**config.mk**
```make
export PLATFORM = asap7
export DESIGN_NAME = prog_loader
export DESIGN_NICKNAME = d
export VERILOG_FILES = /design/src/rtl/proc_pkg.sv /design/src/rtl/prog_mem.sv /design/src/rtl/prog_loader.sv
export SDC_FILE = /design/constraint.sdc
export NUM_CORES = 1
export LEC_CHECK = 0
export BUFFER_PORTS_ARGS = -buffer_cell BUFx2_ASAP7_75t_R
export CELL_PAD_IN_SITES_DETAIL_PLACEMENT = 1
export CELL_PAD_IN_SITES_GLOBAL_PLACEMENT = 1
export CORE_UTILIZATION = 50
export CORNER = TC
export CTS_CLUSTER_DIAMETER = 5
export DETAILED_ROUTE_END_ITERATION = 16
export PLACE_DENSITY = 0.81
export RECOVER_POWER = 50
export SLEW_MARGIN = 20
export SYNTH_ARGS = -nofsm -noshare
export SYNTH_HDL_FRONTEND = slang
export SYNTH_SLANG_ARGS = --single-unit
```
**constraint.sdc**
```tcl
# times in ps, capacitances in fF
create_clock -name clk -period 360 [get_ports clk]
set_input_delay 18 -clock clk [delete_from_list [all_inputs] [get_ports clk]]
set_output_delay 18 -clock clk [all_outputs]
set_load 2 [all_outputs]
```
**src/rtl/proc_pkg.sv**
```systemverilog
// -----------------------------------------------------------------------------
// proc_pkg
// Shared definitions for the program-load harness.
//   - DEF_INST_W / DEF_DATA_W : default instruction and data widths
//   - state_e                 : harness sequencing states
// -----------------------------------------------------------------------------
package proc_pkg;

  localparam int DEF_INST_W = 32;
  localparam int DEF_DATA_W = 16;

  typedef enum logic [1:0] {
    ST_LOAD  = 2'd0,
    ST_ARMED = 2'd1,
    ST_RUN   = 2'd2,
    ST_DONE  = 2'd3
  } state_e;

endpackage

```
**src/rtl/prog_mem.sv**
```systemverilog
// -----------------------------------------------------------------------------
// prog_mem
// DEPTH x INST_W instruction store: synchronous write, asynchronous read.
// Contents are not cleared by reset.
// Ports:
//   i_clk    : clock
//   i_we     : write enable
//   i_waddr  : write address
//   i_wdata  : write data
//   i_raddr  : read address
//   o_rdata  : read data (combinational)
// -----------------------------------------------------------------------------
module prog_mem
  import proc_pkg::*;
#(
  parameter int INST_W = DEF_INST_W,
  parameter int DEPTH  = 32
) (
  input  logic                     i_clk,
  input  logic                     i_we,
  input  logic [$clog2(DEPTH)-1:0] i_waddr,
  input  logic [INST_W-1:0]        i_wdata,
  input  logic [$clog2(DEPTH)-1:0] i_raddr,
  output logic [INST_W-1:0]        o_rdata
);

  logic [INST_W-1:0] r_mem [DEPTH];

  // Write port
  always_ff @(posedge i_clk) begin
    if (i_we) begin
      r_mem[i_waddr] <= i_wdata;
    end
  end

  assign o_rdata = r_mem[i_raddr];

endmodule

```
**src/rtl/prog_loader.sv**
```systemverilog
// -----------------------------------------------------------------------------
// prog_loader
// Program-load and self-check harness for the processor core. Streams a
// program into a private instruction memory while holding the core in reset,
// then runs it, serves fetches, and reports pass/fail/timeout on halt.
//
// Optional feature: define PROG_LOADER_CHECKSUM_EN to build a running sum of
// accepted load words on csum; otherwise csum is tied to zero.
//
// Ports:
//   clk, sys_rst           : clock, synchronous active-high reset
//   ld_valid/ld_ready      : load handshake; ld_data word, ld_last end marker
//   start                  : run / re-run request
//   exp_dout               : expected final processor dout
//   imem_raddr/imem_rdata  : processor fetch port (asynchronous read)
//   proc_rst               : reset to processor core
//   proc_halt, proc_dout   : processor halt indication and data output
//   word_cnt, cyc_cnt      : words loaded, RUN cycles elapsed
//   done, pass, timeout    : result flags
//   csum                   : load checksum
// -----------------------------------------------------------------------------
module prog_loader
  import proc_pkg::*;
#(
  parameter int INST_W  = DEF_INST_W,
  parameter int DATA_W  = DEF_DATA_W,
  parameter int DEPTH   = 32,
  parameter int TIMEOUT = 1024
) (
  input  logic                         clk,
  input  logic                         sys_rst,
  input  logic                         ld_valid,
  output logic                         ld_ready,
  input  logic [INST_W-1:0]            ld_data,
  input  logic                         ld_last,
  input  logic                         start,
  input  logic [DATA_W-1:0]            exp_dout,
  input  logic [$clog2(DEPTH)-1:0]     imem_raddr,
  output logic [INST_W-1:0]            imem_rdata,
  output logic                         proc_rst,
  input  logic                         proc_halt,
  input  logic [DATA_W-1:0]            proc_dout,
  output logic [$clog2(DEPTH):0]       word_cnt,
  output logic [$clog2(TIMEOUT+1)-1:0] cyc_cnt,
  output logic                         done,
  output logic                         pass,
  output logic                         timeout,
  output logic [INST_W-1:0]            csum
);

  localparam int AW    = $clog2(DEPTH);
  localparam int CNT_W = $clog2(TIMEOUT + 1);

  localparam logic [AW:0]      L_WCNT_ONE  = (AW+1)'(1);
  localparam logic [AW:0]      L_WCNT_LAST = (AW+1)'(DEPTH - 1);
  localparam logic [CNT_W-1:0] L_CYC_ONE   = CNT_W'(1);
  localparam logic [CNT_W-1:0] L_CYC_LAST  = CNT_W'(TIMEOUT - 1);

  state_e            r_state;
  state_e            w_state_nxt;
  logic              w_accept;
  logic              w_run_go;
  logic              w_halt_hit;
  logic              w_to_hit;

  logic [AW:0]       r_word_cnt;
  logic [CNT_W-1:0]  r_cyc_cnt;
  logic              r_proc_rst;
  logic              r_done;
  logic              r_pass;
  logic              r_timeout;
  logic [INST_W-1:0] w_mem_rdata;

  // State register
  always_ff @(posedge clk) begin
    if (sys_rst) begin
      r_state <= ST_LOAD;
    end else begin
      r_state <= w_state_nxt;
    end
  end

  // Next-state decode and per-cycle control strobes
  always_comb begin
    w_state_nxt = r_state;
    w_accept    = 1'b0;
    w_run_go    = 1'b0;
    w_halt_hit  = 1'b0;
    w_to_hit    = 1'b0;
    case (r_state)
      ST_LOAD: begin
        w_accept = ld_valid;
        // The word written at index DEPTH-1 fills memory, so it closes the load
        if (ld_valid && (ld_last || (r_word_cnt == L_WCNT_LAST))) begin
          w_state_nxt = ST_ARMED;
        end else begin
          w_state_nxt = ST_LOAD;
        end
      end
      ST_ARMED, ST_DONE: begin
        if (start) begin
          w_run_go    = 1'b1;
          w_state_nxt = ST_RUN;
        end else begin
          w_state_nxt = r_state;
        end
      end
      ST_RUN: begin
        // Halt takes priority over a timeout landing in the same cycle
        if (proc_halt) begin
          w_halt_hit  = 1'b1;
          w_state_nxt = ST_DONE;
        end else if (r_cyc_cnt == L_CYC_LAST) begin
          w_to_hit    = 1'b1;
          w_state_nxt = ST_DONE;
        end else begin
          w_state_nxt = ST_RUN;
        end
      end
      default: begin
        w_state_nxt = ST_LOAD;
      end
    endcase
  end

  // Load counter, run counter, core reset and result flags
  always_ff @(posedge clk) begin
    if (sys_rst) begin
      r_word_cnt <= {(AW+1){1'b0}};
      r_cyc_cnt  <= {CNT_W{1'b0}};
      r_proc_rst <= 1'b1;
      r_done     <= 1'b0;
      r_pass     <= 1'b0;
      r_timeout  <= 1'b0;
    end else begin
      if (w_accept) begin
        r_word_cnt <= r_word_cnt + L_WCNT_ONE;
      end
      if (w_run_go) begin
        r_cyc_cnt  <= {CNT_W{1'b0}};
        r_proc_rst <= 1'b0;
        r_done     <= 1'b0;
        r_pass     <= 1'b0;
        r_timeout  <= 1'b0;
      end else if (r_state == ST_RUN) begin
        // Counts every RUN cycle, including the one that ends the run
        r_cyc_cnt <= r_cyc_cnt + L_CYC_ONE;
        if (w_halt_hit) begin
          r_proc_rst <= 1'b1;
          r_done     <= 1'b1;
          r_pass     <= (proc_dout == exp_dout);
          r_timeout  <= 1'b0;
        end else if (w_to_hit) begin
          r_proc_rst <= 1'b1;
          r_done     <= 1'b1;
          r_pass     <= 1'b0;
          r_timeout  <= 1'b1;
        end
      end
    end
  end

  prog_mem #(
    .INST_W (INST_W),
    .DEPTH  (DEPTH)
  ) u_prog_mem (
    .i_clk   (clk),
    .i_we    (w_accept),
    .i_waddr (r_word_cnt[AW-1:0]),
    .i_wdata (ld_data),
    .i_raddr (imem_raddr),
    .o_rdata (w_mem_rdata)
  );

  // Locations beyond the loaded program read as zero, hiding stale contents
  assign imem_rdata = ({1'b0, imem_raddr} < r_word_cnt) ? w_mem_rdata : {INST_W{1'b0}};

  assign ld_ready = (r_state == ST_LOAD);
  assign word_cnt = r_word_cnt;
  assign cyc_cnt  = r_cyc_cnt;
  assign proc_rst = r_proc_rst;
  assign done     = r_done;
  assign pass     = r_pass;
  assign timeout  = r_timeout;

`ifdef PROG_LOADER_CHECKSUM_EN
  logic [INST_W-1:0] r_csum;

  // Running modulo-2^INST_W sum of accepted load words
  always_ff @(posedge clk) begin
    if (sys_rst) begin
      r_csum <= {INST_W{1'b0}};
    end else if (w_accept) begin
      r_csum <= r_csum + ld_data;
    end
  end

  assign csum = r_csum;
`else
  assign csum = {INST_W{1'b0}};
`endif

endmodule
```
==> results.toml, run 1 <==
[run_status]
status = "finished, violations left"
violations = "negative setup slack"

[critical_path]
crit_arrival_ps = 391
r2r-start = "r_state[0]"
r2r_end = "u_prog_mem.r_mem[5][10]"
endpoint = "imem_rdata[5]"
slowest_delay_ps = 59
critical_path_peak_fanout = 16
rrSetupSlack_ps = -1
end_kind = "output port"
critPathLaunchType = "flip-flop"
critical_path_class = "reg -> out"
reg2regPathDepth = 6
cp_slowest_cell = "OA211x2"
worstPathCellList = "BUFx3, AND3x1, OA211x2, AOI21x1, BUFx6f, OA211x2, BUFx6f"
crit_required_ps = 342
cp-startpoint = "word_cnt[4]"

[synthesis]
synthCells = 5674
synth.avg_cell_area_um2 = 0.1256
synth_compound_area_frac = 0.2446
ys_ff_latch = 1047
synthAdderAreaFrac = 0.0003683
synth_top_area_frac = 0.4284
netlist_top_cells_area = "DFFHQNx1, NOR2x1, AO21x1"
yosysUniqueCellTypes = 38
yosys.area_share.simple = 0.2243
synth-xor-area-share = 0.004501
synth_top_cell_by_area = "DFFHQNx1"
ys_seq_area_frac = 0.4284
netlist_area_um2 = 712.6
synth_comb_area_leader = "compound AO/OA/AOI/OAI gates"
ys_warn_count = 1

[drt]
vias_per_cell = 8.096
ant_nets = 0
wl_mm = 18.54
wl_per_cell_um = 2.955
firstDrtPassIters = 6
drt_iter0_drc = 1293
remaining_drc_errors = 0
vias = 50800

[pwr]
comb_power_share = 0.102
powerDensity_nw_per_um2 = 13190
peakVddDrop_uv = 9735
p_int_mw = 7.991
clockPowerShare = 0.511
p_seq_frac = 0.388
p_sw_frac = 0.2372
power.leakage_nw = 774.2
report.power.total_mw = 10.48
power.switching_mw = 2.485

[placement]
port_buffers = 128
post-dp-hpwl_mm = 11.00
gp_congestion = 0.5720
placed_area_um2 = 710.3
place_inst = 5816

[clocking]
cts_sinks = 1047
clkSlewWorstSetupHoldPaths_ps = 11
cts_max_path_buffers = 3
cts_made_buffers = 141
h-tree-depth = 4
cts_root_buffer = "BUFx8"
clkLatencyLatePin_ps = 121
cts_tree = "built"

[final_layout]
fin_cells = 6275
drive_gt1_frac = 0.2818
fill_cells = 9450
multi_input_area_um2 = 338.2
layout.area.seq_um2 = 305.3
antenna_cells = 0
area_growth_pct = 11.48
design_area_um2 = 794.4
nets = 5887

[sta]
hold_viol_final = 0
rsz0062_at_grt = "true"
whs_ps = 13.32
finalMaxSlewViolations = 0
fin_crit_sh = 1.136
skew_ps = 12.59
fin_crit_ps = 408.9
fmax_mhz = 2446
postLayoutSetupSlackWorst_ps = -48.91
setup_viol = 33
relSlewSlack = 0.3869
worst_pin_slew_ps = 196.2

[die]
die_y_um = 39.75
core_area_um2 = 1415
die_area_um2 = 1580
pin_count = 161
start_util = 0.5038
rows = 139
die_x_um = 39.75

[global_route]
grt_max_degree = 92
grt_overflow = 0
grt_pass1_wl_mm = 27.24
grt_pass1_vias = 46830
grtUsageTotal = 0.1380

[flow_run]
drv_cap = 0

[worst_hold_path]
min-delay-path-class = "in -> reg"
[worst min path at each step]
| stage | from | to | depth (start not counted) |
|---|---|---|---|
| floorplan | ld_data[0] | u_prog_mem.r_mem[2][0] | 1 |
| finish | ld_data[25] | u_prog_mem.r_mem[3][25] | 7 |
| global placement | sys_rst | r_state[1] | 2 |
| global route | ld_data[14] | u_prog_mem.r_mem[3][14] | 6 |
| CTS | ld_data[14] | u_prog_mem.r_mem[3][14] | 6 |
| detailed placement | sys_rst | r_state[1] | 2 |
[registers in the layout, indices dropped and copies added (netlist names)]
signal / cells
proc_rst: 1
r_state: 2
pass: 1
u_prog_mem.r_mem: 1024
cyc_cnt: 11
done: 1
word_cnt: 6
timeout: 1
[per-stage QoR]
stage / setup WS (ps) / TNS, ps / util
final: -48.91 / -1297 / 0.5616
after global routing: -63.51 / -1751 / 0.5616
after CTS: -57.93 / -1643 / 0.5606
after detailed placement: -8.766 / -58.98 / 0.5021
after global placement: -0.4732 / -0.4732 / 0.5021
after floorplan: 67.25 / 0 / -
[per-layer routing]
metal  GRT usage  routed length, um
M7             0                  0
M3        0.2973               9405
M5       0.02848                520
M2        0.3127               6751
M4       0.03072               1857
M6             0                  7
[cell usage after synthesis (all sizes together)]
library cell  number
AND2              52
AND3              57
AND4               8
AND5               1
AO21            1011
AO221              3
AO222             23
AOI21              3
AOI22              1
BUF              556
DFFHQN          1047
INV              501
MAJ                2
NAND2            513
NAND3              1
NOR2             972
OA21             113
OA211            487
OA33              36
OAI21             53
OR2               55
OR3              151
OR4                3
OR5                4
TIELO              1
XNOR2             17
XOR2               3
[kinds of logic (layout without fill, tap and decap cells)]
| kind of cell | count (synthesis) | in the layout |
|---|---|---|
| fa+ha+maj | 2 | 2 |
| simple gates | 1817 | 1817 |
| other cells | 1 | 32 |
| buf+inv | 1057 | 1279 |
| flops | 1047 | 1047 |
| compound gates | 1730 | 1730 |
| xor+xnor | 20 | 20 |
[placed cells by master (no fill, tap or decap), types with 5 or more instances in the layout]
cell / Yosys / final
DFFHQNx1: 1047 / 1044
NOR2x1: 965 / 965
AO21x1: 932 / 932
NAND2x1: 513 / 513
INVx1: 497 / 496
OA211x2: 487 / 487
BUFx2: 400 / 308
OR3x1: 151 / 151
BUFx16f: 0 / 141
OA21x2: 113 / 113
BUFx3: 84 / 113
BUFx6f: 33 / 97
AO21x2: 79 / 79
OR2x2: 55 / 55
OAI21x1: 53 / 53
AND2x2: 51 / 51
AND3x1: 55 / 50
OA33x2: 36 / 36
BUFx10: 0 / 36
TIELOx1: 1 / 32
AO222x2: 23 / 23
BUFx24: 0 / 18
XNOR2x2: 17 / 17
INVx3: 1 / 16
BUFx4f: 27 / 12
CKINVDCx11: 0 / 9
INVx6: 0 / 8
INVx5: 0 / 8
NOR2x2: 7 / 7
INVx8: 0 / 6
AND3x4: 0 / 5
AND4x1: 5 / 5
[power by group through the flow]
| stage | Sequential, mW | Combinational, mW | Clock [mW] |
|---|---|---|---|
| 2_1_floorplan | 4.12 | 0.887 | 0 |
| 3_3_place_gp | 4.14 | 0.987 | 0 |
| 3_5_place_dp | 4.14 | 0.997 | 0 |
| 4_1_cts | 4.06 | 1.05 | 5.36 |
| 5_1_grt | 4.07 | 1.11 | 5.49 |
| 6_report | 4.06 | 1.06 | 5.35 |
[cell type report]
cell class,count,share of cell area
tie cells,32,0.001762
multi-input cells,3569,0.4258
clock inverters,50,0.01057
inverters,501,0.02775
well taps,348,0.01277
repair buffers,520,0.06297
flip-flops and latches,1047,0.3844
clock buffers,208,0.07405
[worst max-delay path: cells and delay by family (launching register included)]
kind                   cells  cell delay, ps
AO/OA/AOI/OAI              3             101
buffers and inverters      3              75
flip-flops                 1              54
AND/OR/NAND/NOR            1              26
[timing repair]
action	CTS	global route
hold buffers	192	1
pin swaps	4	11
gates cloned	0	0
gates resized for setup	37	33
setup buffers	5	3
endpoints found under the hold margin	1046	2
setup endpoints to repair	32	39
No activity file was read; power rests on OpenSTA's default activity.
==> inputs of run 2 (changes only) <==
--- a/config.mk
+++ b/config.mk
@@ -5,6 +5,7 @@
 export SDC_FILE = /design/constraint.sdc
 export NUM_CORES = 1
 export LEC_CHECK = 0
+export ABC_AREA = 1
 export BUFFER_PORTS_ARGS = -buffer_cell BUFx2_ASAP7_75t_R
 export CELL_PAD_IN_SITES_DETAIL_PLACEMENT = 1
 export CELL_PAD_IN_SITES_GLOBAL_PLACEMENT = 1
==> results.toml, run 2 <==
[run_status]
status = "finished, violations left"
violations = "negative setup slack"

[die]
die_x_um = 40.96
die_y_um = 40.96
die_area_um2 = 1678
rows = 144
pin_count = 161
core_area_um2 = 1514
start_util = 0.5015

[global_route]
grt_overflow = 0
grt_pass1_wl_mm = 30.06
grt_pass1_vias = 50030
grtUsageTotal = 0.1461
grt_max_degree = 61

[synthesis]
ys_ff_latch = 1047
ys_warn_count = 1
ys_seq_area_frac = 0.4022
ys_async_sr_fraction = 0
synthCells = 5981
yosysUniqueCellTypes = 32
netlist_area_um2 = 759.1
netlist_top_cells_area = "DFFHQNx1, OA21x2, NAND2x1"
synth_top_area_frac = 0.4022
synth.most_common_cell = "DFFHQNx1"
synth_flop_cell = "DFFHQNx1"
synth.avg_cell_area_um2 = 0.1269
synthTopCellsByCount = "DFFHQNx1, NAND2x1, OA21x2, NOR2x1, AO21x1"
synth_top_cell_by_area = "DFFHQNx1"

[critical_path]
cp_slowest_cell = "DFFHQNx1"
crit_required_ps = 342
critPathLaunchType = "flip-flop"
cp-startpoint = "word_cnt[3]"
slowest_delay_ps = 60
critical_path_class = "reg -> out"
worstPathCellList = "BUFx3, NOR2x1, OR3x1, NOR2x1, OAI21x1, BUFx6f, BUFx12f, OAI21x1, NOR2x1, BUFx3"
critPathMostFrequentCell = "NOR2x1"
r2r-start = "r_state[1]"
crit_arrival_ps = 409
critical_path_peak_fanout = 5
end_kind = "output port"

[drt]
wl_mm = 20.54
remaining_drc_errors = 0
ant_nets = 0
wl_per_cell_um = 3.110
wl_m3_mm = 10.26
wl_m4_mm = 2.211
drt_iter0_drc = 843
firstDrtPassIters = 4
drt-m2-wl_mm = 7.600
vias = 54000
vias_per_cell = 8.177

[sta]
finalMaxSlewViolations = 0
fin_crit_ps = 426.9
worst_pin_slew_ps = 207.2
hold_viol_final = 0
rsz0062_at_grt = "true"
fmax_mhz = 2342
postLayoutSetupSlackWorst_ps = -66.91
fin_crit_sh = 1.186
skew_ps = 12.49
setup_viol = 83
relSlewSlack = 0.3525
final.setup.tns_ps = -2023

[placement]
gp_congestion = 0.5657
port_buffers = 128
post-place-ws_ps = 37.20
post-dp-hpwl_mm = 12.24

[clocking]
cts_made_buffers = 147
cts_tree = "built"
clkLatencyLatePin_ps = 122
cts_max_path_buffers = 3
h-tree-depth = 4
cts_root_buffer = "BUFx8"
cts_sinks = 1047
clkSlewWorstSetupHoldPaths_ps = 11

[final_layout]
antenna_cells = 0
largest_register_ffs = 1024
drive_gt1_frac = 0.2826
largest_register = "u_prog_mem.r_mem"
area_growth_pct = 12.08
fill_cells = 10130
layout_commonest_cell = "DFFHQNx1"
final_cell_mix = "DFFHQNx1, NAND2x1, OA21x2"
nets = 6196

[pwr]
p_sw_frac = 0.2462
p_seq_frac = 0.368
p_int_mw = 8.088
power.switching_mw = 2.642
power.leakage_nw = 840.2
comb_power_share = 0.100
peakVddDrop_uv = 6876
powerDensity_nw_per_um2 = 12610
clockPowerShare = 0.532

[worst_hold_path]
min-delay-start = "ld_data[26]"
min-delay-path-class = "in -> reg"

[flow_run]
drv_cap = 0
==> run 2: final cells by class <==
cell class / instances / area [um2] / area share
clock buffer: 207 / 62.48 / 0.07343
inverter: 389 / 17.42 / 0.02048
multi-input combinational: 4013 / 395.0 / 0.4642
tie: 32 / 1.400 / 0.001645
clock inverter: 64 / 11.08 / 0.01302
tap: 361 / 10.53 / 0.01237
timing repair buffer: 491 / 47.62 / 0.05597
sequential: 1047 / 305.3 / 0.3589
==> run 2: cell families after synthesis <==
kind of cell / count (synthesis) / synth area share
other: 1 / 0.00005762
XOR/XNOR: 10 / 0.002113
AO/OA/AOI/OAI: 2175 / 0.3045
flip-flops: 1047 / 0.4022
buffers and inverters: 920 / 0.07714
AND/OR/NAND/NOR: 1828 / 0.2140
==> run 2: metal layers <==
layer / vias up / part of all wire / GRT usage
M7: - / 0 / 0
M6: 0 / 0 / 0
M5: 2 / 0.022 / 0.02594
M4: 389 / 0.11 / 0.03633
M3: 3042 / 0.50 / 0.3080
M2: 30870 / 0.37 / 0.3384
M1: 19700 / - / -
==> run 2: worst max-delay path, delay by kind of cell (launching register included) <==
| kind | cells | cell delay [ps] |
|---|---|---|
| buf+inv | 4 | 110 |
| simple gates | 4 | 84 |
| flops | 1 | 60 |
| compound gates | 2 | 25 |
==> run 2: through the flow <==
step / std cells / util / total power, mW / hold WS, ps / area [um2]
2_1_floorplan: 6012 / - / 4.907 / 12.71 / 760.4
3_3_place_gp: 6159 / 0.5038 / 5.034 / 48.56 / 762.6
3_5_place_dp: 6159 / 0.5038 / 5.048 / 48.40 / 762.6
4_1_cts: 6603 / 0.5619 / 10.74 / 0.1590 / 850.6
5_1_grt: 6604 / 0.5621 / 10.93 / 3.825 / 850.8
6_report: 6604 / 0.5621 / 10.73 / 11.53 / 850.8
==> run 2: path summary, 6_finish.rpt <==
check	cells after the start	end	slack (ps)
worst max-delay path	10	imem_rdata[24]	-67
worst max register to register	9	u_prog_mem.r_mem[11][21]	-21
worst min register to register	1	done	56
worst min-delay path	5	u_prog_mem.r_mem[20][26]	12
==> run 2: power groups by stage <==
stage          Combinational [mW]  Sequential [mW]  Clock (mW)
2_1_floorplan               0.895             4.01           0
3_3_place_gp                 1.01             4.02           0
3_5_place_dp                 1.02             4.03           0
4_1_cts                      1.07             3.95        5.73
5_1_grt                      1.12             3.95        5.86
6_report                     1.07             3.95        5.71
==> run 2: repair_timing <==
item,in CTS,in global routing
hold endpoints to repair,800,0
setup buffers,15,2
cloned,2,0
setup endpoints to repair,32,33
gates resized for setup,39,20
hold buffers,156,0
pin swaps,5,3
==> inputs of run 3 (changes only) <==
--- a/config.mk
+++ b/config.mk
@@ -13,6 +13,7 @@
 export CORNER = TC
 export CTS_CLUSTER_DIAMETER = 5
 export DETAILED_ROUTE_END_ITERATION = 16
+export MAX_ROUTING_LAYER = M5
 export PLACE_DENSITY = 0.81
 export RECOVER_POWER = 50
 export SLEW_MARGIN = 20
==> constraint.sdc (replaced) <==
# times in ps, capacitances in fF
create_clock -name clk -period 420 [get_ports clk]
set_input_delay 21 -clock clk [delete_from_list [all_inputs] [get_ports clk]]
set_output_delay 21 -clock clk [all_outputs]
set_load 2 [all_outputs]
==> results.toml, run 3 (synthesis gave the netlist of run 2 again) <==
[run_status]
status = "finished, violations left"
violations = "negative setup slack"

[final_layout]
layout_commonest_cell = "DFFHQNx1"
largest_register = "u_prog_mem.r_mem"
antenna_cells = 0
nets = 6134
drive_gt1_frac = 0.2761
utilization = 0.5550
area_growth_pct = 10.68
design_area_um2 = 840.2
final_cell_mix = "DFFHQNx1, NAND2x1, OA21x2"
largest_register_ffs = 1024

[worst_hold_path]
worstHoldEndpoint = "u_prog_mem.r_mem[1][18]"
min-delay-path-class = "in -> reg"
hold_path_depth = 4
min-delay-start = "ld_data[18]"

[pwr]
comb_power_share = 0.103
report.power.total_mw = 8.884
power.leakage_nw = 820.2
power.switching_mw = 2.250
p_sw_frac = 0.2532
powerDensity_nw_per_um2 = 10570
p_int_mw = 6.634
clockPowerShare = 0.517
peakVddDrop_uv = 5486
p_seq_frac = 0.381

[critical_path]
critical_path_class = "reg -> out"
cp-startpoint = "word_cnt[2]"
worstPathCellList = "INVx2, OAI22x1, NOR2x1, NOR2x1, OAI21x1, BUFx10, BUFx3, OAI21x1, NOR2x1, BUFx2"
critPathMostFrequentCell = "NOR2x1"
reg2regPathDepth = 8
slowest_delay_ps = 68
critical_path_peak_fanout = 14
crit_required_ps = 399
rrSetupSlack_ps = 31
end_kind = "output port"
cp_slowest_cell = "DFFHQNx2"
crit_buf_inv = 4
critPathLaunchType = "flip-flop"
r2r-start = "r_state[0]"
r2r_end = "u_prog_mem.r_mem[31][0]"
crit_arrival_ps = 415
crit_family = "buffers and inverters"

[sta]
fmax_mhz = 2294
hold_viol_final = 0
skew_ps = 11.10
relSlewSlack = 0.1860
fin_crit_sh = 1.038
postLayoutSetupSlackWorst_ps = -15.91
fin_crit_ps = 435.9
finalMaxSlewViolations = 0
rsz0062_at_grt = "true"
setup_viol = 28
worst_pin_slew_ps = 260.5

[global_route]
grtUsageTotal = 0.1851
grt_pass1_wl_mm = 29.36
grt_overflow = 0
grt_max_degree = 95
grt_pass1_vias = 49170

[drt]
wl_per_cell_um = 3.047
vias_per_cell = 8.096
vias = 52960
remaining_drc_errors = 0
firstDrtPassIters = 4
wl_m3_mm = 9.928
drt-m2-wl_mm = 7.485
top_layer = "M5"
drt_iter0_drc = 862
ant_nets = 0
wl_mm = 19.93
wl_m4_mm = 2.046

[die]
die_x_um = 40.96
rows = 144
die_y_um = 40.96
core_area_um2 = 1514
die_area_um2 = 1678
pin_count = 161
start_util = 0.5015

[clocking]
cts_made_buffers = 146
clkLatencyLatePin_ps = 121
cts_sinks = 1047
cts_max_path_buffers = 3
cts_tree = "built"
cts_root_buffer = "BUFx8"
clkSlewWorstSetupHoldPaths_ps = 11
h-tree-depth = 4

[placement]
port_buffers = 128
post-place-ws_ps = 51.55
placed_area_um2 = 757.9
gp_congestion = 0.6135
post-dp-hpwl_mm = 11.72

[flow_run]
drv_cap = 0
run 3: cell types whose count changed in the layout (fill, tap and decap cells not counted), sizes merged:
cell | previous run | this run
CKINVDC | 19 | 18
INV | 434 | 442
BUF | 698 | 628
run 3: area by class of cell:
type | instances | area [um2]
inverters | 389 | 17.41
repair buffers | 430 | 41.64
tie cells | 32 | 1.400
clock inverters | 71 | 11.69
fillers | 10060 | 673.6
flip-flops and latches | 1047 | 305.3
well taps | 361 | 10.53
clock buffers | 198 | 56.91
multi-input cells | 4013 | 395.2
run 3: how the worst max path moves through the flow:
stage                                           to  slack (ps)  cells past startpoint
final                                imem_rdata[6]         -16                     10
after floorplan            u_prog_mem.r_mem[7][11]         126                      8
after detailed placement  u_prog_mem.r_mem[31][17]          52                      8
after global placement     u_prog_mem.r_mem[7][17]          58                      7
after global routing                 imem_rdata[6]         -26                     10
after CTS                           imem_rdata[17]          -8                      9
run 3: per-layer routing:
layer	up-vias	track usage
M2	30280	0.3306
M7	-	-
M5	0	0.02590
M6	0	-
M3	2747	0.2995
M4	365	0.03388
M1	19570	-
run 3: tightest hold or removal path, cell delays in order:
cell,delay [ps]
BUFx2,16
BUFx2,23
BUFx2,47
OA21x2,34
run 3: through the flow:
step / TNS, ps / hold slack (ps) / instances
floorplan: 0 / 15.71 / 6012
global placement: 0 / 50.47 / 6108
detailed placement: 0 / 50.95 / 6108
CTS: -30.11 / 0.7720 / 6525
global route: -638.1 / 2.446 / 6541
finish: -191.9 / 9.893 / 6541
run 3: power by group through the flow:
stage	clock (mW)	sequential [mW]	combinational (mW)
6_report	4.59	3.38	0.911
5_1_grt	4.72	3.39	0.952
4_1_cts	4.61	3.38	0.903
3_5_place_dp	0	3.45	0.870
3_3_place_gp	0	3.45	0.860
2_1_floorplan	0	3.44	0.767
run 3: repair_timing:
item,4_1_cts,5_1_grt
hold buffers,141,0
endpoints found under the hold margin,761,0
gates resized for setup,23,10
setup endpoints to repair,32,31
setup buffers,7,14
cloned,0,1
